--- config.mk ---
export PLATFORM = asap7
export DESIGN_NAME = ysyx_23060184_mem_arbiter
export DESIGN_NICKNAME = d
export VERILOG_FILES = /design/src/rtl/ysyx_23060184_mem_arbiter_pkg.sv /design/src/rtl/ysyx_23060184_mem_arbiter_pick.sv /design/src/rtl/ysyx_23060184_mem_arbiter.sv
export SDC_FILE = /design/constraint.sdc
export NUM_CORES = 1
export LEC_CHECK = 0
export BUFFER_PORTS_ARGS = -buffer_cell BUFx4_ASAP7_75t_R
export CORE_ASPECT_RATIO = 1.25
export CORE_MARGIN = 1
export CORE_UTILIZATION = 26
export CORNER = TC
export CTS_BUF_LIST = BUFx4_ASAP7_75t_R BUFx8_ASAP7_75t_R
export DETAILED_ROUTE_END_ITERATION = 10
export PLACE_DENSITY = 0.8
export SLEW_MARGIN = 20
export SYNTH_ARGS = -nofsm -noshare
export SYNTH_HDL_FRONTEND = slang
export SYNTH_SLANG_ARGS = --single-unit
--- constraint.sdc ---
# times in ps, capacitances in fF
create_clock -name clk -period 209 [get_ports clk]
set_input_delay 31.35 -clock clk [delete_from_list [all_inputs] [get_ports clk]]
set_output_delay 31.35 -clock clk [all_outputs]
set_load 0.5 [all_outputs]
--- src/rtl/ysyx_23060184_mem_arbiter_pkg.sv ---
// Shared types and constants for the IFU/LSU memory arbiter.
// The arbiter FSM states and the one-hot grant encodings are declared here.
package ysyx_23060184_mem_arbiter_pkg;

  localparam int DEF_ADDR_WIDTH = 32;
  localparam int DEF_DATA_WIDTH = 32;

  typedef enum logic [1:0] {
    ARB_IDLE  = 2'd0,
    ARB_ISSUE = 2'd1,
    ARB_RESP  = 2'd2
  } arb_state_t;

  // Grant is one-hot {lsu, ifu}; all-zero means no owner.
  localparam logic [1:0] GNT_NONE = 2'b00;
  localparam logic [1:0] GNT_IFU  = 2'b01;
  localparam logic [1:0] GNT_LSU  = 2'b10;

endpackage

--- src/rtl/ysyx_23060184_mem_arbiter_pick.sv ---
// Combinational 2-way picker: req[1] = LSU, req[0] = IFU, returns a one-hot pick.
// YSYX_23060184_ARB_RR_EN selects round-robin on ties (last_owner: 1 = LSU last);
// otherwise LSU always beats IFU and last_owner is ignored.
module ysyx_23060184_arb_pick
  import ysyx_23060184_mem_arbiter_pkg::*;
(
  input  logic [1:0] req,
  input  logic       last_owner,
  output logic [1:0] pick
);

`ifdef YSYX_23060184_ARB_RR_EN
  // On a tie, hand the port to whoever did not own the last completed transaction.
  always_comb begin
    pick = GNT_NONE;
    if (req == 2'b11) pick = last_owner ? GNT_IFU : GNT_LSU;
    else              pick = req;
  end
`else
  logic unused_last_owner;
  assign unused_last_owner = last_owner;

  // Fixed priority: LSU first, IFU only when LSU is not asking.
  always_comb begin
    pick = GNT_NONE;
    if (req[1])      pick = GNT_LSU;
    else if (req[0]) pick = GNT_IFU;
  end
`endif

endmodule

--- src/rtl/ysyx_23060184_mem_arbiter.sv ---
// Shares one memory port between the IFU (read-only) and the LSU, one transaction
// at a time: arbitrate (IDLE) -> issue request (ISSUE) -> wait for response (RESP).
// Optional feature macro: YSYX_23060184_ARB_RR_EN enables round-robin tie breaking.
module ysyx_23060184_mem_arbiter
  import ysyx_23060184_mem_arbiter_pkg::*;
#(
  parameter int ADDR_WIDTH = DEF_ADDR_WIDTH,
  parameter int DATA_WIDTH = DEF_DATA_WIDTH
) (
  input  logic                    clk,
  input  logic                    rstn,
  input  logic                    ifu_req_valid,
  output logic                    ifu_req_ready,
  input  logic [ADDR_WIDTH-1:0]   ifu_addr,
  output logic                    ifu_resp_valid,
  input  logic                    ifu_resp_ready,
  output logic [DATA_WIDTH-1:0]   ifu_rdata,
  input  logic                    lsu_req_valid,
  output logic                    lsu_req_ready,
  input  logic [ADDR_WIDTH-1:0]   lsu_addr,
  input  logic                    lsu_wen,
  input  logic [DATA_WIDTH-1:0]   lsu_wdata,
  input  logic [DATA_WIDTH/8-1:0] lsu_wmask,
  output logic                    lsu_resp_valid,
  input  logic                    lsu_resp_ready,
  output logic [DATA_WIDTH-1:0]   lsu_rdata,
  output logic                    mem_req_valid,
  input  logic                    mem_req_ready,
  output logic [ADDR_WIDTH-1:0]   mem_addr,
  output logic                    mem_wen,
  output logic [DATA_WIDTH-1:0]   mem_wdata,
  output logic [DATA_WIDTH/8-1:0] mem_wmask,
  input  logic                    mem_resp_valid,
  output logic                    mem_resp_ready,
  input  logic [DATA_WIDTH-1:0]   mem_rdata,
  output logic [1:0]              grant
);

  arb_state_t state;
  logic [1:0] pick;
  logic       last_owner;
  logic       owner_lsu;
  logic       owner_req_valid;
  logic       owner_resp_ready;
  logic       in_issue;
  logic       in_resp;

`ifndef YSYX_23060184_ARB_RR_EN
  assign last_owner = 1'b0;
`endif

  ysyx_23060184_arb_pick u_pick (
    .req        ({lsu_req_valid, ifu_req_valid}),
    .last_owner (last_owner),
    .pick       (pick)
  );

  assign owner_lsu        = grant[1];
  assign owner_req_valid  = owner_lsu ? lsu_req_valid  : ifu_req_valid;
  assign owner_resp_ready = owner_lsu ? lsu_resp_ready : ifu_resp_ready;

  // Handshake outputs are gated by rstn so a response in flight during reset is dropped.
  assign in_issue = rstn && (state == ARB_ISSUE);
  assign in_resp  = rstn && (state == ARB_RESP);

  // Arbiter FSM with registered grant; every transaction returns to IDLE (1-cycle bubble).
  always_ff @(posedge clk) begin
    if (!rstn) begin
      state <= ARB_IDLE;
      grant <= GNT_NONE;
`ifdef YSYX_23060184_ARB_RR_EN
      last_owner <= 1'b0;
`endif
    end else begin
      case (state)
        ARB_IDLE: begin
          if (ifu_req_valid || lsu_req_valid) begin
            state <= ARB_ISSUE;
            grant <= pick;
          end
        end
        ARB_ISSUE: begin
          if (mem_req_valid && mem_req_ready) begin
            state <= ARB_RESP;
          end else if (!owner_req_valid) begin
            // Owner withdrew before the memory took the request: abort, no access.
            state <= ARB_IDLE;
            grant <= GNT_NONE;
          end
        end
        ARB_RESP: begin
          if (mem_resp_valid && mem_resp_ready) begin
            state <= ARB_IDLE;
            grant <= GNT_NONE;
`ifdef YSYX_23060184_ARB_RR_EN
            last_owner <= owner_lsu;
`endif
          end
        end
        default: begin
          state <= ARB_IDLE;
          grant <= GNT_NONE;
        end
      endcase
    end
  end

  // Request-side routing: the owner's payload goes to memory, memory's ready goes to the owner.
  always_comb begin
    mem_req_valid = in_issue && owner_req_valid;
    ifu_req_ready = in_issue && grant[0] && mem_req_ready;
    lsu_req_ready = in_issue && grant[1] && mem_req_ready;
    mem_addr      = owner_lsu ? lsu_addr : ifu_addr;
    mem_wen       = owner_lsu && lsu_wen;
    mem_wdata     = owner_lsu ? lsu_wdata : '0;
    mem_wmask     = owner_lsu ? lsu_wmask : '0;
  end

  // Response-side routing: only the owner sees the response while in RESP.
  always_comb begin
    mem_resp_ready = in_resp && owner_resp_ready;
    ifu_resp_valid = in_resp && grant[0] && mem_resp_valid;
    lsu_resp_valid = in_resp && grant[1] && mem_resp_valid;
    ifu_rdata      = mem_rdata;
    lsu_rdata      = mem_rdata;
  end

endmodule

==> flow_summary_export.csv, run 1 <==
group,metric,value,unit
synthesis,syn_area,18.8,sq um
critical_path,cpMaxStageDelayCell,"DFFHQNx1",
die,die_w,9.61,microns
cells_and_area,fin_nets,501,
power,power_frac_comb,80.8,%
drt,routed_wl,875,microns
drt,wl_m4,127,microns
power,swShare,26.1,%
clocking,cts-root-buf,"BUFx4",
power,p_sw,83.3,uW
clocking,cts_buffers,3,
clocking,cts.sinks,4,
synthesis,avgSynthCellArea,0.0879,sq um
synthesis,yosysTopAreaCellShare,34.0,%
synthesis,yosys.area_share.simple,43.4,%
place,gp_congestion,0.590,
drt,post-route-drc-count,0,
drt,first_pass_iters,2,
synthesis,ys_seq_area_share,6.20,%
synthesis,synth_comb_area_leader,"simple AND/OR/NAND/NOR gates",
cells_and_area,drive_above_1_share,84.1,%
die,ios,282,
clocking,h-tree-depth,1,
synthesis,yosysTopAreaCell,"AND2x2",
cells_and_area,synthToLayoutAreaGrowth,131,%
power,leakage,0.0581,uW
die,dieHeight,11.5,microns
critical_path,slowest_delay,52,ps
synthesis,yosysUniqueCellTypes,20,
cells_and_area,fill_cells,349,
power,peakVddDrop,2320,uV
die,dieArea,111,sq um
power,power_density,7340,nW/um^2
drt,wl_m3,366,microns
min_path,min_path_type,"in2reg",
critical_path,critPathKind,"reg2out",
timing,max-slew-margin-rel,87.4,%
synthesis,yosys.area_share.xor_xnor,0,%
timing,worst_slew_pin_slew,40.4,ps
cells_and_area,n_antenna_cell,0,
drt,vias,2411,
place,port_buffers,185,
job,maxCapViolations,0,
run_status,status,"complete, but fails checks",
run_status,violations,"negative setup slack",
cells_and_area,final_area,43.5,sq um
timing,final_hold_viol_count,0,
synthesis,synth_compound_area_share,19.4,%
timing,finalCritPeriodShare,123,%
critical_path,cp_common_cell,"BUFx3",
critical_path,critPathCaptureType,"output pin",
global_route,grt_usage,8.92,%
die,initial_utilization,27.1,%
timing,skew,0.641,ps
global_route,grt_pass1_vias,2468,
critical_path,critPathRequiredTime,178,ps
synthesis,synth_fa_ha_area_share,0,%
cells_and_area,post-route-util,62.7,%
clocking,cts_tree,"built",
global_route,overflow,0,
global_route,grt_max_degree,34,
drt,ant_nets,0,
power,pwr-share-clk,10.8,%
drt,wl_m2,235,microns
clocking,cts.clk_slew.worst_paths,10,ps
power,p_int,236,uW
global_route,grt_pass1_wl,1240,microns
timing,slew_violations,0,
synthesis,syn_inst,214,
critical_path,crit_chain,"BUFx3 > AND2x2 > AO21x1 > BUFx3 > AND2x4 > BUFx6f",
timing,setup_viol,79,
critical_path,crit_fanout,4,
drt,routed_via_density,5.66,
drt,dr.first_iter.drc_count,32,
power,seqPwrFrac,8.4,%
synthesis,ys_seq_elements,4,
critical_path,arrival,226,ps
critical_path,crit_path_start_kind,"register",
synthesis,yosys_warnings,1,
synthesis,synth.net_count,355,
timing,finalCriticalPeriod,257,ps
clocking,clkLatencyLatePin,44,ps
timing,setup_tns,-3048,ps
synthesis,yosys-top-cells-area,"AND2x2 34%, BUFx2 29%, AO21x1 16%",
timing,fin_ws,-48.0,ps
timing,rsz0062_at_grt,"true",
drt,avgRoutedWirePerCell,2.05,microns
place,dpl.hpwl,672,microns
place,post-place-ws,-15.5,ps
timing,max_freq,3890,MHz
die,coreArea,69.4,sq um
place,place_area,35.0,sq um
die,rows,34,
clocking,clockBufferDepth,2,
[cells by family (layout without fill, tap and decap cells)]
logic type	count (synthesis)	in the layout
flip-flops	4	4
buffers and inverters	81	225
AND/OR/NAND/NOR	90	90
AO/OA/AOI/OAI	39	39
[cells in the final DEF (no fill, tap or decap), drive strengths merged]
cell type | synthesis | final
BUF | 75 | 219
NOR2 | 3 | 3
AND2 | 73 | 73
AO21 | 36 | 36
OR2 | 1 | 1
OR3 | 1 | 1
AO221 | 1 | 1
DFFHQN | 4 | 4
AO33 | 1 | 1
INV | 6 | 6
NAND3 | 1 | 1
AOI211 | 1 | 1
NAND2 | 3 | 3
AND4 | 1 | 1
OR4 | 1 | 1
AND3 | 6 | 6
[metal layers]
metal	up-vias	GRT usage (%)	part of all wire (%)
M7	-	0	0
M6	0	0.963	0.80
M5	18	7.99	16
M4	194	4.49	15
M3	213	16.3	42
M2	1080	15.1	27
M1	906	-	-
[layout make-up]
type	count	area, sq um	share of cell area, %
timing repair buffer	216	25.5	58.6
clock buffer	3	0.306	0.704
tap	68	1.98	4.56
multi-input combinational	129	14.2	32.7
inverter	6	0.335	0.771
sequential	4	1.17	2.68
[metrics by stage]
stage          cells  total power, uW  hold slack, ps
4_1_cts          423              308            17.5
6_report         426              319            18.7
5_1_grt          426              330            19.7
3_3_place_gp     401              221            62.7
3_5_place_dp     401              222            62.7
2_1_floorplan    214              122            33.2
[path summary, 6_finish.rpt]
| kind | start | end | slack [ps] | cells after the start |
|---|---|---|---|---|
| max | grant[1] | mem_resp_ready | -48 | 6 |
| min reg2reg | grant[0] | grant[0] | 67 | 1 |
| min | rstn | state[1] | 19 | 2 |
| max reg2reg | grant[1] | grant[1] | -17 | 6 |
[worst max-delay path: cells and delay by family (launching register included)]
kind                   cells  cell delay (ps)
and+or+nand+nor            2               40
AOI/OAI and AO/OA          1               25
buffers and inverters      3               63
DFF                        1               52
[power groups by stage]
stage               sequential (uW)  clock, uW  combinational, uW
floorplan                      28.5          0               93.3
global placement               28.1          0                193
detailed placement             28.2          0                194
CTS                            26.9       34.7                246
global route                   27.1       36.1                267
finish                         26.9       34.5                258
[state kept, by name, summed over array words and instances (netlist names)]
name   cells
grant      2
state      2
[cells in the mapped netlist]
cell type,number
NAND2x2,1
INVx1,4
AO221x2,1
AO21x2,1
BUFx6f,1
INVx2,2
OR2x2,1
AOI211x1,1
NOR2x1,3
BUFx2,74
NAND3x2,1
OR4x1,1
AO33x2,1
NAND2x1,2
OR3x1,1
AND4x1,1
AND2x2,73
DFFHQNx1,4
AO21x1,35
AND3x1,6
[timing repair]
item / CTS / global route
hold endpoints to repair: 0 / 0
gates resized for setup: 140 / 30
hold buffers: 0 / 0
pin swaps: 34 / 14
gates cloned: 6 / 2
setup buffers: 13 / 2
setup endpoints to repair: 79 / 79
No activity file was read; power rests on OpenSTA's default activity.
==> inputs of run 2 (changes only) <==
Settings changed: CAP_MARGIN set to 40, SETUP_SLACK_MARGIN set to 10.0.
==> flow_summary_export.csv, run 2 (same netlist as run 1, synthesis figures left out) <==
group,metric,value,unit
die,die_w,9.61,microns
place,dp_cells,401,
die,initial_utilization,27.1,%
cells_and_area,post-route-util,54.0,%
critical_path,r2r_setup_slack,-23,ps
critical_path,crit_fanout,5,
timing,skew,1.57,ps
critical_path,critPathCaptureType,"output pin",
timing,setup_viol,79,
clocking,cts_buffers,3,
place,dpl.hpwl,667,microns
drt,first_pass_iters,2,
drt,wl_m4,115,microns
critical_path,endpoint,"mem_resp_ready",
die,dieHeight,11.5,microns
clocking,cts.sinks,4,
drt,ant_nets,0,
global_route,overflow,0,
place,port_buffers,185,
cells_and_area,fin_nets,484,
timing,max_freq,3830,MHz
place,place_area,35.0,sq um
clocking,cts-root-buf,"BUFx4",
critical_path,crit_path_start,"grant[1]",
drt,wl_m3,356,microns
clocking,clockBufferDepth,2,
critical_path,r2r-end,"grant[0]",
critical_path,critPathRequiredTime,178,ps
min_path,min_path_type,"in2reg",
timing,setup_tns,-3480,ps
cells_and_area,n_antenna_cell,0,
timing,fin_ws,-52.4,ps
place,gp_congestion,0.563,
cells_and_area,synthToLayoutAreaGrowth,99.1,%
global_route,grt_pass1_vias,2309,
timing,worst_slew_pin_slew,46.1,ps
clocking,cts_tree,"built",
die,ios,282,
run_status,violations,"negative setup slack",
drt,wl_m2,220,microns
cells_and_area,final_cell_mix,"175 x BUFx4, 63 x AND2x2, 35 x AO21x1, 13 x BUFx4f, 10 x AND2x4",
cells_and_area,fin_cells,410,
clocking,h-tree-depth,1,
drt,avgRoutedWirePerCell,1.96,microns
timing,max-slew-margin-rel,85.6,%
critical_path,r2r_cells,7,
job,maxCapViolations,0,
global_route,grt_usage,8.11,%
timing,rsz0062_at_grt,"true",
die,rows,34,
die,dieArea,111,sq um
global_route,grt_max_degree,50,
timing,finalCritPeriodShare,125,%
timing,final_hold_viol_count,0,
critical_path,critPathKind,"reg2out",
cells_and_area,final_area,37.5,sq um
clocking,clkLatencyLatePin,45,ps
cells_and_area,biggestRegsByFlops,"grant x2, state x2",
drt,dr.first_iter.drc_count,22,
critical_path,arrival,230,ps
clocking,cts.clk_slew.worst_paths,11,ps
drt,vias,2294,
critical_path,r2r_start,"grant[1]",
power,finalPower,280,uW
drt,post-route-drc-count,0,
timing,finalCriticalPeriod,261,ps
cells_and_area,drive_above_1_share,83.9,%
global_route,grt_pass1_wl,1140,microns
die,coreArea,69.4,sq um
critical_path,crit_path_start_kind,"register",
run_status,status,"complete, but fails checks",
drt,routed_via_density,5.60,
drt,routed_wl,804,microns
power,leakage,0.0440,uW
power,power_density,7470,nW/um^2
timing,slew_violations,0,
power,peakVddDrop,2140,uV
cells_and_area,mostFrequentLayoutCell,"BUFx4",
clocking,cts-hold-fix-buffers,0,
## run 2: cell types whose count changed in the layout (fill, tap and decap cells not counted), moves of 2 or more
cell	delta
DFFHQNx1	-2
AND2x4	-29
DFFHQNx2	+2
BUFx6f	-39
AND2x2	+29
BUFx4	+31
BUFx4f	+7
BUFx3	-7
BUFx12f	-9
INVx3	+2
## run 2: where the power goes
part	internal, uW	switching (uW)
Combinational	150	58.1
Clock	33.8	9.90
Sequential	25.5	2.46
## run 2: worst max-delay path, cell delays in order, from the launching register on
cell,delay (ps)
DFFHQNx2,73
AND2x2,30
AO21x1,25
BUFx3,21
AND2x4,19
BUFx6f,15
## run 2: how the worst min path moves through the flow
stage,start,endpoint,cells past startpoint
floorplan,rstn,state[1],1
detailed placement,rstn,state[1],2
global route,rstn,state[0],2
global placement,rstn,state[1],2
CTS,rstn,state[1],2
finish,rstn,state[0],2
## run 2: cell type report
| cell class | instances | area, sq um |
|---|---|---|
| multi-input combinational | 129 | 12.5 |
| tap | 68 | 1.98 |
| inverter | 6 | 0.321 |
| sequential | 4 | 1.20 |
| clock buffer | 4 | 0.408 |
| fill | 376 | 31.9 |
| timing repair buffer | 199 | 21.0 |
## run 2: timing repair
item | CTS | global route
gates cloned | 0 | 1
pin swaps | 13 | 4
setup buffers | 4 | 1
endpoints found under the setup margin | 79 | 80
gates resized for setup | 24 | 19
## run 2: metal layers
metal,track usage (%),vias up,share of wire [%]
M1,-,872,-
M2,13.8,989,27
M3,15.5,219,44
M4,4.71,192,14
M5,5.78,18,13
M6,0.782,4,0.87
M7,0,-,0
## run 2: stage by stage
stage / hold WS (ps) / setup WS, ps
after floorplan: 29.8 / -19.0
after global placement: 60.3 / -8.83
after detailed placement: 60.7 / -11.3
after CTS: 18.9 / -51.2
after global routing: 20.0 / -58.1
final: 20.3 / -52.4
